==> config.mk <==
export PLATFORM = ihp-sg13g2
export DESIGN_NAME = sr_drive_controller
export DESIGN_NICKNAME = d
export VERILOG_FILES = /design/src/rtl/sr_drive_controller.sv
export SDC_FILE = /design/constraint.sdc
export NUM_CORES = 1
export LEC_CHECK = 0
export BUFFER_PORTS_ARGS = -buffer_cell sg13g2_buf_2
export CAP_MARGIN = 40
export CELL_PAD_IN_SITES_DETAIL_PLACEMENT = 1
export CELL_PAD_IN_SITES_GLOBAL_PLACEMENT = 1
export CORE_AREA = 22 22 85 88
export DETAILED_ROUTE_END_ITERATION = 8
export DIE_AREA = 0 0 107 110
export PLACE_DENSITY = 0.81
export SLEW_MARGIN = 10
export SYNTH_ARGS = -nofsm -noshare
export SYNTH_HDL_FRONTEND = slang
export SYNTH_SLANG_ARGS = --single-unit
==> constraint.sdc <==
create_clock -name clk -period 1.21 [get_ports clk]
set_input_delay 0.242 -clock clk [delete_from_list [all_inputs] [get_ports clk]]
set_output_delay 0.242 -clock clk [all_outputs]
set_load 0.05 [all_outputs]
==> src/rtl/sr_drive_controller.sv <==
// sr_drive_controller
// Command sequencer driving the S/R inputs of a NOR SR flip-flop. Accepts
// HOLD/SET/RESET/TOGGLE over valid/ready, pulses the selected input for
// PULSE_CYC cycles, idles one gap cycle, then confirms the synchronised Q/Qn
// feedback. Each command ends in a one-cycle done or err pulse.
//
// state    | meaning
// ---------+------------------------------------------------------------
// ST_IDLE  | S=R=0, cmd_ready=1, waiting for a command
// ST_DRIVE | S=target / R=~target held for PULSE_CYC cycles
// ST_GAP   | S=R=0 for one cycle so the flip-flop settles before checking
// ST_CHECK | S=R=0, compare feedback: match > illegal > timeout

module sr_drive_controller #(
  parameter int PULSE_CYC   = 2,
  parameter int TIMEOUT_CYC = 8,
  parameter int CNT_W       = 4
) (
  input  logic       clk,
  input  logic       rst_n,
  input  logic       cmd_valid,
  input  logic [1:0] cmd,
  output logic       cmd_ready,
  input  logic       q_fb,
  input  logic       qn_fb,
  output logic       S,
  output logic       R,
  output logic       q_expected,
  output logic       done,
  output logic       err,
  output logic [1:0] err_code
);

  localparam logic [1:0] CMD_HOLD   = 2'b00;
  localparam logic [1:0] CMD_SET    = 2'b01;
  localparam logic [1:0] CMD_RESET  = 2'b10;
  localparam logic [1:0] CMD_TOGGLE = 2'b11;

  localparam logic [1:0] ERR_NONE    = 2'b00;
  localparam logic [1:0] ERR_TIMEOUT = 2'b01;
  localparam logic [1:0] ERR_ILLEGAL = 2'b10;

  // Last counter value of each timed phase; the phase exits on that cycle.
  localparam logic [CNT_W-1:0] PULSE_LAST   = CNT_W'(PULSE_CYC - 1);
  localparam logic [CNT_W-1:0] TIMEOUT_LAST = CNT_W'(TIMEOUT_CYC - 1);

  typedef enum logic [1:0] {
    ST_IDLE  = 2'd0,
    ST_DRIVE = 2'd1,
    ST_GAP   = 2'd2,
    ST_CHECK = 2'd3
  } state_t;

  state_t           state_q, state_d;
  logic [CNT_W-1:0] cnt_q, cnt_d;
  logic             target_q, target_d;
  logic             s_q, s_d;
  logic             r_q, r_d;
  logic             done_q, done_d;
  logic             err_q, err_d;
  logic [1:0]       err_code_q, err_code_d;

  logic q_meta_q, q_meta_d;
  logic q_s_q, q_s_d;
  logic qn_meta_q, qn_meta_d;
  logic qn_s_q, qn_s_d;

  logic accept;
  logic fb_match;
  logic fb_illegal;

  // Two-stage synchroniser inputs for the asynchronous flip-flop feedback.
  always_comb begin
    q_meta_d  = q_fb;
    q_s_d     = q_meta_q;
    qn_meta_d = qn_fb;
    qn_s_d    = qn_meta_q;
  end

  // Synchroniser flops; reset to the flip-flop's cleared state (Q=0, Qn=1).
  always_ff @(posedge clk or negedge rst_n) begin
    if (!rst_n) begin
      q_meta_q  <= 1'b0;
      q_s_q     <= 1'b0;
      qn_meta_q <= 1'b1;
      qn_s_q    <= 1'b1;
    end else begin
      q_meta_q  <= q_meta_d;
      q_s_q     <= q_s_d;
      qn_meta_q <= qn_meta_d;
      qn_s_q    <= qn_s_d;
    end
  end

  assign cmd_ready  = (state_q == ST_IDLE);
  assign accept     = cmd_valid && cmd_ready;
  assign fb_match   = (q_s_q == target_q) && (qn_s_q == ~target_q);
  assign fb_illegal = (q_s_q == qn_s_q);

  // Next-state, counter, target and completion logic.
  always_comb begin
    state_d    = state_q;
    cnt_d      = cnt_q;
    target_d   = target_q;
    done_d     = 1'b0;
    err_d      = 1'b0;
    err_code_d = err_code_q;

    case (state_q)
      ST_IDLE: begin
        if (accept) begin
          err_code_d = ERR_NONE;
          cnt_d      = '0;
          case (cmd)
            CMD_SET:    target_d = 1'b1;
            CMD_RESET:  target_d = 1'b0;
            CMD_TOGGLE: target_d = ~q_s_q;
            default:    target_d = q_s_q;
          endcase
          // HOLD needs no drive and no feedback check: complete immediately.
          if (cmd == CMD_HOLD) begin
            done_d = 1'b1;
          end else begin
            state_d = ST_DRIVE;
          end
        end
      end

      ST_DRIVE: begin
        if (cnt_q == PULSE_LAST) begin
          state_d = ST_GAP;
          cnt_d   = '0;
        end else begin
          cnt_d = cnt_q + CNT_W'(1);
        end
      end

      ST_GAP: begin
        state_d = ST_CHECK;
        cnt_d   = '0;
      end

      ST_CHECK: begin
        if (fb_match) begin
          state_d = ST_IDLE;
          done_d  = 1'b1;
        end else if (fb_illegal) begin
          state_d    = ST_IDLE;
          err_d      = 1'b1;
          err_code_d = ERR_ILLEGAL;
        end else if (cnt_q == TIMEOUT_LAST) begin
          state_d    = ST_IDLE;
          err_d      = 1'b1;
          err_code_d = ERR_TIMEOUT;
        end else begin
          cnt_d = cnt_q + CNT_W'(1);
        end
      end

      default: begin
        state_d = ST_IDLE;
        cnt_d   = '0;
      end
    endcase
  end

  // Drive outputs follow the next state so S/R are registered and aligned with
  // DRIVE; deriving both from one target bit keeps S and R mutually exclusive.
  always_comb begin
    s_d = (state_d == ST_DRIVE) &&  target_d;
    r_d = (state_d == ST_DRIVE) && ~target_d;
  end

  // Controller state register; reset forces S=R=0 asynchronously.
  always_ff @(posedge clk or negedge rst_n) begin
    if (!rst_n) begin
      state_q    <= ST_IDLE;
      cnt_q      <= '0;
      target_q   <= 1'b0;
      s_q        <= 1'b0;
      r_q        <= 1'b0;
      done_q     <= 1'b0;
      err_q      <= 1'b0;
      err_code_q <= ERR_NONE;
    end else begin
      state_q    <= state_d;
      cnt_q      <= cnt_d;
      target_q   <= target_d;
      s_q        <= s_d;
      r_q        <= r_d;
      done_q     <= done_d;
      err_q      <= err_d;
      err_code_q <= err_code_d;
    end
  end

  assign S          = s_q;
  assign R          = r_q;
  assign q_expected = target_q;
  assign done       = done_q;
  assign err        = err_q;
  assign err_code   = err_code_q;

endmodule
* Word-level counts from Yosys, hierarchy flattened
Index checks and enable logic that the tools add are counted.
Storage, ports and cells: flip-flop bits (word level) 17, word-level logic and storage cells 71
Cells by class: bitwise operators 3, multiplexer cells 29, $add $sub $neg 1, eq/ne operators 17, reduce and logical (&&, ||, !) cells 9
Operators by type and width (number):
- 2-bit two-way mux | 10
- 4-bit two-way mux | 5
- 4-bit one-hot mux with 4 select lines | 1
- 1-bit two-way mux | 9
- 2-bit == test (second input constant) | 4
- 2-bit one-hot mux with 4 select lines | 1
- 4-bit AND reduction | 2
- 2-bit by 1-bit == test with 1-bit output (second input constant) | 3
- 2-bit != test (second input constant) | 3
- 4-bit by 1-bit adder with 4-bit output (second input constant) | 1
- 4-bit by 1-bit == test with 1-bit output (second input constant) | 1
- 4-bit by 3-bit == test with 1-bit output (second input constant) | 1
- 1-bit logical AND | 4
- 2-bit zero test | 2
- 2-bit one-hot mux with 2 select lines | 1
- 1-bit == test | 3
- 3-bit != test (second input constant) | 1
- 1-bit NOT | 3
- 1-bit one-hot mux with 3 select lines | 1
- 2-bit by 1-bit != test with 1-bit output (second input constant) | 1
- 1-bit one-hot mux with 2 select lines | 1
- 2-bit nonzero test | 1

* Depth between registers and ports, before layout
Gate-level depths: netlist of run 1.
word-level depth 7, mapped depth 5

* Least setup slack after synthesis of run 1
No wires, ideal clock.
kind register to register, from register target_q (netlist: q_expected), to register err_code_q[0] (netlist: err_code[0]), buffers on the path 0, arrival time 0.933 ns, slack 0.155 ns, period minus slack after synthesis 1.055 ns, cell stages (with the launch flop) 5, cell sequence dfrbpq_1 or3_2 nand2_1 nor3_2 mux2_1
Between the ends: cells in the longest elaborated chain, start to end 5, elaborated cells between the ends (all ways) 6, classes of those cells 3 x eq/ne; 1 x bitwise; 2 x reduce/logical
RTL lines:
- start, declared | line 56 | logic target_q, target_d;
- start signal, assigned | line 188 | target_q <= target_d;
- 1-bit NOT | line 97 | assign fb_match = (q_s_q == target_q) && (qn_s_q == ~target_q);
- 1-bit == test | line 97
- 1-bit logical AND (*) | line 97
- 2-bit != test (no source line) (*)
- 4-bit AND reduction (no source line) (*)
- end signal, assigned | line 193 | err_code_q <= err_code_d;
- end, declared | line 61 | logic [1:0] err_code_q, err_code_d;
Mark *: on every way between the ends. The rest lies on a longest branch, timed or not. A chain may end at the register's enable or synchronous reset.

* Final worst setup path of run 1
from register cnt_q[2], to register state_q[1]
Between the ends: cells in the longest elaborated chain, start to end 5, elaborated cells between the ends (all ways) 7, classes of those cells 2 x eq/ne; 5 x mux
RTL lines:
- start, declared | line 55 | logic [CNT_W-1:0] cnt_q, cnt_d;
- start signal, assigned | line 187 | cnt_q <= cnt_d;
- 4-bit by 3-bit == test with 1-bit output | line 151 | end else if (cnt_q == TIMEOUT_LAST) begin
- 2-bit two-way mux | line 151
- 2-bit two-way mux | line 147 | end else if (fb_illegal) begin
- 2-bit two-way mux | line 144 | if (fb_match) begin
- 2-bit one-hot mux with 4 select lines (*) | line 109 | case (state_q)
- net state_d[1] | line 54 | state_t state_q, state_d;
- end signal, assigned | line 186 | state_q <= state_d;
- end, declared | line 54
Mark *: on every way through the listed nets, which the timed path passes. The rest lies on a longest branch.

==> results of run 1 <==
per-stage QoR:
step	instances	hold slack, ns	area [sq um]	power, mW	utilization, %
floorplan	96	0.184	1660	1.67	-
CTS	120	0.127	1830	2.05	45.3
detailed placement	112	0.186	1770	1.83	43.8
global route	120	0.107	1830	2.15	45.3
global placement	112	0.184	1770	1.81	43.8
finish	120	0.139	1830	2.03	45.3
worst paths after layout:
path                                start          end  slack, ns  cells after the start
min in group asynchronous           rst_n  err_code[1]       0.22                      1
worst max register to register   cnt_q[2]   state_q[1]       0.15                      4
worst min-delay path                 q_fb     q_meta_q       0.14                      1
worst min register to register  qn_meta_q       qn_s_q       0.19                      0
worst max-delay path             cnt_q[2]   state_q[1]       0.15                      4
max in group asynchronous           rst_n   state_q[0]       0.69                      2
Yosys cell counts, drive strengths merged (2+ instances only):
library cell   n
dfrbpq        17
o21ai         13
nor3          10
nand3          9
inv            6
and3           5
nand2          5
a21o           3
a21oi          3
buf            3
mux2           3
nand2b         3
nor2           3
or3            3
a221oi         2
and2           2
nor2b          2
metal layers:
metal / track usage (%) / wire length [um] / up-vias
Metal1: - / - / 404
Metal2: 11.5 / 1880 / 361
Metal3: 6.18 / 1300 / 15
Metal4: 0 / 58 / 0
Metal5: 0 / 0 / -
power breakdown:
group | internal [mW] | switching [mW] | total, mW
registers | 0.983 | 0.109 | 1.09
clock network | 0.0894 | 0.128 | 0.217
logic | 0.264 | 0.461 | 0.725
total | 1.34 | 0.697 | 2.03
cell type report:
class / count / area, sq um / share of cell area, %
clock inverter: 3 / 16.3 / 0.892
sequential: 17 / 833 / 45.5
timing repair buffer: 19 / 163 / 8.92
clock buffer: 5 / 45.4 / 2.48
inverter: 6 / 32.7 / 1.78
multi-input combinational: 70 / 740 / 40.4
cell usage in the layout (no fill, tap or decap):
cell      count
a21oi_1       2
buf_1         5
nand2_2       1
a21oi_2       1
or3_2         1
nand2b_1      3
a221oi_1      2
and3_1        5
or3_1         2
or4_2         1
inv_1         9
nor3_1        9
nand4_1       1
dfrbpq_1     17
nor2b_1       2
o21ai_1      13
nor2_1        2
a21o_1        3
and2_1        2
mux2_1        3
nand3_1       9
xor2_1        1
xnor2_1       1
nand2_1       4
buf_2        19
nor3_2        1
nor2_2        1
cells by family (layout without fill, tap and decap cells):
| family | Yosys count | in the layout | synth area share (%) |
|---|---|---|---|
| AND/OR/NAND/NOR | 44 | 44 | 26.4 |
| XOR/XNOR | 2 | 2 | 1.75 |
| flip-flops | 17 | 17 | 50.1 |
| AO/OA/AOI/OAI | 21 | 21 | 13.1 |
| buffers and inverters | 9 | 33 | 5.35 |
| multiplexers | 3 | 3 | 3.28 |
critical path, cell delays in order, from the launching register on:
cell	delay, ns
dfrbpq_1	0.27
nand3_1	0.17
o21ai_1	0.28
o21ai_1	0.10
a21o_1	0.12
==> metrics, run 1 <==
worst path arrival time ~1.1 ns; period utilisation layout 87.7%; # diodes 0; Well Taps 0; Peak VDD IR approximately 5.4 mV; RSZ-0062 raised after global routing false; Final Hold Viols 0; setup ws final 0.149 ns; most flop-heavy register cnt_q; max-fanout violation count 0; Clock Latency Late Sink between 0.15 and 0.2 ns; relative slew slack roughly 89%; instance count of the mapped netlist between 90 and 100; run status complete, no violations; Yosys top cell by area dfrbpq_1; setup TNS 0 ns; Fillers 289; FF+latch count, synth 17; DRT Pass-1 Iters 4; Least-Margin Pin Slew 0.267 ns; Synth top area share 50.1%; final setup vio count 0; Post-CTS Setup Inserts 0; routability cong. roughly 0.45; Avg Synthesized Cell Area around 17 sq um; port bufs 14; via/cell ratio around 6.5; htree depth 2; HPWL Detailed 2.56 mm; Core Region 4040 sq um; remaining global-route overflow 0; fin. max-slew vios 0; DR vias 780; warnings from Yosys 1; worst hold-check path type in -> reg; post-layout minimum cycle time 1.06 ns; total CTS buffers 5; Clock Tree Root buf_2; cell area after synthesis between 1500 and 2000 sq um; largest net degree at the start of global routing 9; Layout area overhead 10.2%; DRT iter0 DRCs 50; predominant post-synthesis flop cell dfrbpq_1; PD cells roughly 1100 nW/um^2; Die X ~110 um; Hold Buf Count CTS 0; initial core utilization between 40% and 50%; clk sink count 17; antenna-violating nets left 0; WP data required approximately 1.3 ns; CP Capture Type flop; first-pass GRT wire length 5.33 mm; WL/cell 27.0 um; # rows 17; Lkg Pwr between 100 and 150 nW; synth top area cells dfrbpq_1 50%, o21ai_1 7.1%, nand3_1 4.9%, nor3_1 4.9%, and3_1 3.8%; crit path launch type flop; Worst-path clk slew 0.06 ns; critical path class reg -> reg; pre-CTS setup slack ~0.18 ns; initial antenna violation count 0; Max Freq roughly 940 MHz; Fin Clk Skew roughly 0.012 ns; CTS Buffer Depth 2; vias in the first global route around 830; CTS tree done; DRT Wirelength about 3.2 mm; die height around 110 um; cells resized by post-CTS repair 0; Mapped Nets between 100 and 150; final net count approximately 130; share of layout cells above drive strength 1 about a fifth; DRC viols 0; maxcap violations 0; GRT Overall Usage between 4 and 5%; max reg flops 4; Crit Path Max Fanout 8; sequential share of the synthesized area around half; Netlist cell types 27; die area 11800 sq um; IO Count 15
(Power assumes the default switching activity.)
==> inputs of run 2 (changes only) <==
ABC_AREA = 1   (was unset)
PLACE_DENSITY = 0.76   (was 0.81)
RECOVER_POWER = 50   (was unset)
SLEW_MARGIN = 0   (was 10)
==> run 2 against run 1 <==
Net effect: core utilization shrank 3.6 points; global-route usage fell by 0.60 points; register-to-register slack better by 0.12 ns; non-clock buffer count decreased by 3; routed wire length fell by 19%; die area stayed put; sequential power is 5% lower; clock skew decreased by 0.0095 ns; hold slack lost 0.0037 ns; count of clock-buffer cells in the layout is the same.
==> metrics, run 2 <==
Peak VDD IR 6.97 mV (+30%); vias in the first global route 703 (-15%); reg2reg start cnt_q[0]; # diodes 0 (unchanged); share of layout cells above drive strength 1 27.1% (+6.3 points); cells resized by post-CTS repair 0 (unchanged); Avg Synthesized Cell Area 15.8 sq um (-8.9%); cell area after synthesis 1480 sq um (-11%); clock share of power 11.6% (+0.9 points); Max Freq 1060 MHz (+13%); CTS Buffer Depth 2 (unchanged); CTS tree done; Least-Margin Pin Slew 0.223 ns (-0.0441 ns); CP Cell Sequence nand2_2 -> nor2b_2 -> nand2_2 -> nand2_2 -> nand2_2 -> nand2_2 -> nand2_2 -> nand2_1 -> nand2_1; Synth top cells by count 22 x nand2_1, 17 x dfrbpq_1, 11 x inv_1, 10 x nand2_2, 7 x nor2_1; Yosys top cell by area dfrbpq_1; Metal2 usage in global routing 9.76% (-1.8 points); maxcap violations 0 (unchanged); Lkg Pwr 142 nW (+5.9%); final setup vio count 0 (unchanged); P_int 1.25 mW (-6.8%); area of the multi-input gates 579 sq um (-22%); Netlist cell types 19 (-30%); initial core utilization 36.7% (-4.4 points); worst path arrival time 1.02 ns (-0.11 ns); largest net degree at the start of global routing 9 (unchanged); initial antenna violation count 0 (unchanged); dpl cells 110 (-1.8%); run status complete, no violations; count leader, synth nand2_1; DRC viols 0 (unchanged); HPWL Detailed 2.09 mm (-18%); Metal3 Resource Use GR 5.41% (-0.76 points); max-fanout violation count 0 (unchanged); Worst Setup SP cnt_q[0]; die area 11800 sq um (unchanged); Slowest cell on crit path dfrbpq_1; sw power 624 uW (-11%); # rows 17 (unchanged); period utilisation layout 77.8% (-9.8 points); most used cell along the critical path nand2_2; Worst-path clk slew 0.05 ns (about the same); final net count 124 (-1.6%); CP Capture Type flop; via/cell ratio 5.53 (-15%); GRT Overall Usage 3.68% (-0.60 points); setup TNS 0 ns (unchanged); instance count of the mapped netlist 94 (-2.1%); min-delay src q_fb; htree depth 2 (unchanged); Post-CTS Setup Inserts 0 (unchanged); Fillers 303 (+4.8%); max reg flops 4 (unchanged); clk sink count 17 (unchanged); critical path class reg -> reg; WP data required 1.29 ns (about the same); commonest non-fill, non-tap cell in the layout nand2_1; DRT iter0 DRCs 31 (-38%); Hold Buf Count CTS 0 (unchanged); sequential share of power 55.5% (+1.8 points); first-pass GRT wire length 4.48 mm (-16%); PD cells 1110 nW/um^2 (about the same); antenna-violating nets left 0 (unchanged); Core Region 4040 sq um (unchanged); routability cong. 0.462 (+1.9%); die height 110 um (unchanged); Synth top area share 56.2% (+6.1 points); RSZ-0062 raised after global routing false; Crit Path Max Fanout 7 (-1); fin. max-slew vios 0 (unchanged); FF+latch count, synth 17 (unchanged); IO Count 15 (unchanged); total CTS buffers 5 (unchanged); Fin Clk Skew 0.00236 ns (-0.00954 ns); combinational fraction of design power 32.9% (-2.7 points); predominant post-synthesis flop cell dfrbpq_1; Metal4 usage in global routing 0% (unchanged); sequential share of the synthesized area 56.2% (+6.1 points); Well Taps 0 (unchanged); Cell Count, Final, Fillers Out 118 (-1.7%); WL/cell 22.3 um (-17%); Clock Tree Root buf_2; port bufs 14 (unchanged); crit path launch type flop; commonest cells after routing, fill and taps aside 22 x nand2_1, 18 x buf_2, 17 x dfrbpq_1, 14 x inv_1, 10 x nand2_2; remaining global-route overflow 0 (unchanged); DR vias 653 (-16%); DRT Wirelength 2.64 mm (-19%); most flop-heavy register cnt_q; Mapped Nets 101 (-1.9%); Clock Latency Late Sink 0.19 ns (about the same); worst hold-check path type in -> reg; DRT Pass-1 Iters 4 (unchanged); relative slew slack 91.1% (+1.8 points); Die X 107 um (unchanged); post-layout minimum cycle time 0.942 ns (-0.119 ns); synth top area cells dfrbpq_1 56%, nand2_1 11%, nand2_2 7.3%, inv_1 4.0%, nand3_1 3.7%; GR peak layer Metal2; Final Hold Viols 0 (unchanged); warnings from Yosys 1 (unchanged); Net Sw Frac 33.4% (-0.91 points); Layout area overhead 13.6%; FF+latch area 833 sq um (unchanged); Max stage delay on crit path 0.26 ns (-0.02 ns)
[run 2: cell types whose count changed after synthesis, sizes merged, moves of 5 or more]
cell,previous run,this run
o21ai,13,6
nand2,5,32
inv,6,12
and3,5,0
nor2,3,8
nor3,10,1
[run 2: cell type report]
cell class | instances | area share, %
multi-input cells | 65 | 34.4
repair buffers | 16 | 8.30
clock buffers | 5 | 2.69
clock inverters | 3 | 0.970
flip-flops and latches | 17 | 49.5
inverters | 12 | 4.20
[run 2: power groups by stage]
stage | registers (mW) | logic (mW) | clock network (mW)
finish | 1.04 | 0.616 | 0.216
global route | 1.05 | 0.679 | 0.257
CTS | 1.04 | 0.625 | 0.229
detailed placement | 1.05 | 0.623 | 0
global placement | 1.05 | 0.610 | 0
floorplan | 1.17 | 0.322 | 0
[run 2: worst paths after layout]
path                            depth (start not counted)     endpoint  slack [ns]
min in group asynchronous                               1   q_expected        0.29
max in group asynchronous                               2     cnt_q[3]        0.62
worst min register to register                          0        q_s_q        0.20
worst max-delay path                                    9  err_code[1]        0.27
worst min-delay path                                    1     q_meta_q        0.14
worst max register to register                          9  err_code[1]        0.27
[run 2: per-layer routing]
metal,up-vias,wire length (um)
Metal5,-,0
Metal1,356,-
Metal2,287,1530
Metal4,0,50
Metal3,10,1050
[run 2: kinds of logic after synthesis]
kind of cell | Yosys count | synth area share (%)
AO/OA/AOI/OAI | 11 | 7.22
XOR/XNOR | 1 | 0.979
buffers and inverters | 12 | 4.77
flip-flops | 17 | 56.2
AND/OR/NAND/NOR | 53 | 30.8
[run 2: metrics by stage]
step	worst slack, ns	util, %	power, mW	area, sq um	hold WS, ns
CTS	0.262	41.7	1.89	1690	0.124
global placement	0.319	40.2	1.66	1620	0.186
global route	0.178	41.7	1.99	1680	0.102
finish	0.268	41.7	1.87	1680	0.136
floorplan	0.270	-	1.49	1480	0.184
detailed placement	0.279	40.2	1.67	1620	0.186
[run 2: critical path, delay by kind of cell (launching register included)]
kind | cells | cell delay [ns]
flip-flops | 1 | 0.26
AND/OR/NAND/NOR | 9 | 0.57
==> inputs of run 3 (changes only) <==
ABC_AREA = 0   (was 1)
CORE_AREA = unset   (was 22 22 85 88)
CORE_MARGIN = 22   (was unset)
CORE_UTILIZATION = 40   (was unset)
DIE_AREA = unset   (was 0 0 107 110)
PLACE_DENSITY = 0.8   (was 0.76)
clock period = 0.8 ns   (was 1.21 ns; I/O delays follow)
==> run 3 against run 2 <==
Net effect: sequential share of layout area decreased by 12 points; highest routed layer unchanged; global-route usage increased by 1.2 points; count of clock-buffer cells in the layout unchanged; core utilization increased by 16 points; design area increased by 34%; hold slack got worse by 0.078 ns; critical path depth decreased by 4; critical path type unchanged; sequential power increased by 60%; clock skew increased by 0.0049 ns; flip-flop and latch count unchanged; die area about the same; power increased by 98%; the flow now finishes with violations (negative setup slack).
==> metrics, run 3 (synthesis results as in run 1) <==
run status finished, violations left; failing checks negative setup slack; commonest non-fill, non-tap cell in the layout buf_1; DRC viols 0 (unchanged); reg2reg end cnt_q[2]; critical path class reg -> reg; Final Hold Viols 0 (unchanged); total power draw 3.70 mW (+98%); flop2flop setup slack -0.08 ns (-0.35 ns); most flop-heavy register cnt_q; Core Region 3890 sq um (-3.7%); commonest cells after routing, fill and taps aside 36 x buf_1, 23 x buf_2, 13 x o21ai_1, 9 x nand3_1, 9 x dfrbpq_2; WL/cell 26.0 um (+16%); Final Core Density 57.9% (+16 points); sw power 1.28 mW (+100%); WP data required 0.86 ns (-0.43 ns); combinational fraction of design power 46.3% (+13 points); # diodes 0 (unchanged); worst hold-check path type in -> reg; relative slew slack 90.7% (-0.36 points); design area 2250 sq um (+34%); total CTS buffers 5 (unchanged); area of the multi-input gates 784 sq um (+35%); Hold Buf Count CTS 0 (unchanged); clock share of power 8.8% (-2.8 points); Peak VDD IR 12.0 mV (+72%); CP Capture Type flop; Net Sw Frac 34.5% (+1.2 points); via/cell ratio 6.01 (+8.6%); HPWL Detailed 3.08 mm (+47%); DRT iter0 DRCs 75 (+140%); first-pass GRT wire length 6.27 mm (+40%); FF+latch area 849 sq um (+2.0%); Max Freq 1140 MHz (+7.0%); CTS tree done; post-layout minimum cycle time 0.880 ns (-0.0613 ns); sequential share of power 45.0% (-11 points); crit path launch type flop; htree depth 2 (unchanged); Fin Clk Skew 0.00722 ns (+0.00486 ns); Die X 108 um (+1.4%); fin. max-slew vios 0 (unchanged); reg2reg start qn_s_q; final net count 165 (+33%); Layout area overhead 35.6%; DRT Wirelength 4.14 mm (+57%); RSZ-0062 raised after global routing true; DRT Pass-1 Iters 4 (unchanged); die height 108 um (-1.4%); CTS Buffer Depth 2 (unchanged); Fillers 278 (-8.3%); Least-Margin Pin Slew 0.232 ns (+0.00902 ns); antenna-violating nets left 0 (unchanged); period utilisation layout 110% (+32 points); port bufs 14 (unchanged); max reg flops 4 (unchanged); Well Taps 0 (unchanged); initial core utilization 42.7% (+6.0 points); Worst-path clk slew 0.06 ns (about the same); WHS 0.0572 ns (-0.0784 ns); Clock Tree Root buf_2; P_int 2.42 mW (+94%); Lkg Pwr 96.6 nW (-32%); Hold EP q_meta_q; Post-Place Cell Area 2040 sq um (+26%); R2R depth 5 (-4); largest net degree at the start of global routing 9 (unchanged); maxcap violations 0 (unchanged); PD cells 1640 nW/um^2 (+48%); Clock Latency Late Sink 0.19 ns (about the same); share of layout cells above drive strength 1 32.7% (+5.6 points); Crit Path Max Fanout 4 (-3); max-fanout violation count 0 (unchanged); remaining global-route overflow 0 (unchanged); die area 11800 sq um (about the same); min-delay src q_fb; routability cong. 0.512 (+11%); vias in the first global route 936 (+33%); worst path arrival time 0.94 ns (-0.08 ns); Hold Path Stages 1 (unchanged); IO Count 15 (unchanged); # rows 16 (-1); initial antenna violation count 0 (unchanged); setup ws final -0.0804 ns (-0.349 ns); clk sink count 17 (unchanged); DR vias 956 (+46%); final setup vio count 12 (+12); GRT Overall Usage 4.89% (+1.2 points)
-- run 3: cell types whose count changed in the layout (fill, tap and decap cells not counted), sizes merged, moves of 5 or more --
| cell | before | now |
|---|---|---|
| and3 | 0 | 5 |
| buf | 21 | 63 |
| inv | 15 | 9 |
| nand2 | 32 | 5 |
| nor2 | 8 | 3 |
| nor3 | 1 | 10 |
| o21ai | 6 | 13 |
-- run 3: power groups by stage --
stage | sequential (mW) | clock (mW) | combinational, mW
6_report | 1.66 | 0.324 | 1.71
5_1_grt | 1.69 | 0.374 | 1.85
4_1_cts | 1.66 | 0.336 | 1.64
3_5_place_dp | 1.68 | 0 | 1.41
3_3_place_gp | 1.66 | 0 | 1.35
2_1_floorplan | 1.81 | 0 | 0.730
-- run 3: metrics by stage --
stage | worst slack [ns] | std cells | setup TNS [ns]
CTS | -0.0538 | 157 | -0.414
detailed placement | -0.0983 | 145 | -0.699
global placement | -0.0709 | 145 | -0.304
finish | -0.0804 | 159 | -0.491
global route | -0.169 | 159 | -1.28
floorplan | -0.175 | 96 | -0.693
-- run 3: area by class of cell --
class / count / share of cell area, %
clock inverter: 3 / 0.725
multi-input combinational: 70 / 34.8
sequential: 17 / 37.7
inverter: 6 / 1.61
clock buffer: 5 / 2.01
timing repair buffer: 58 / 23.2
-- run 3: metal layers --
| metal | track usage [%] | vias to the layer above | wire length (um) |
|---|---|---|---|
| Metal3 | 7.25 | 23 | 1690 |
| Metal5 | 0 | - | 0 |
| Metal2 | 13.1 | 451 | 2340 |
| Metal4 | 0 | 0 | 103 |
| Metal1 | - | 482 | - |
-- run 3: worst max-delay path by stage --
| stage | startpoint | end | slack (ns) | cells past startpoint |
|---|---|---|---|---|
| floorplan | state_q[1] | S | -0.17 | 5 |
| global placement | state_q[0] | cnt_q[0] | -0.07 | 5 |
| detailed placement | cnt_q[0] | cnt_q[2] | -0.1 | 5 |
| CTS | cnt_q[0] | cnt_q[0] | -0.05 | 5 |
| global route | cnt_q[2] | cnt_q[1] | -0.17 | 5 |
| finish | qn_s_q | cnt_q[2] | -0.08 | 5 |
-- run 3: critical path, cell delays in order, from the launching register on --
cell	delay, ns
dfrbpq_2	0.22
xnor2_1	0.12
o21ai_1	0.11
buf_2	0.12
o21ai_1	0.11
nand3_1	0.09
-- run 3: repair_timing --
| action | 4_1_cts | 5_1_grt |
|---|---|---|
| setup buffers | 4 | 2 |
| setup endpoints to repair | 13 | 13 |
| gates resized for setup | 14 | 7 |
| pin swaps | 13 | 2 |
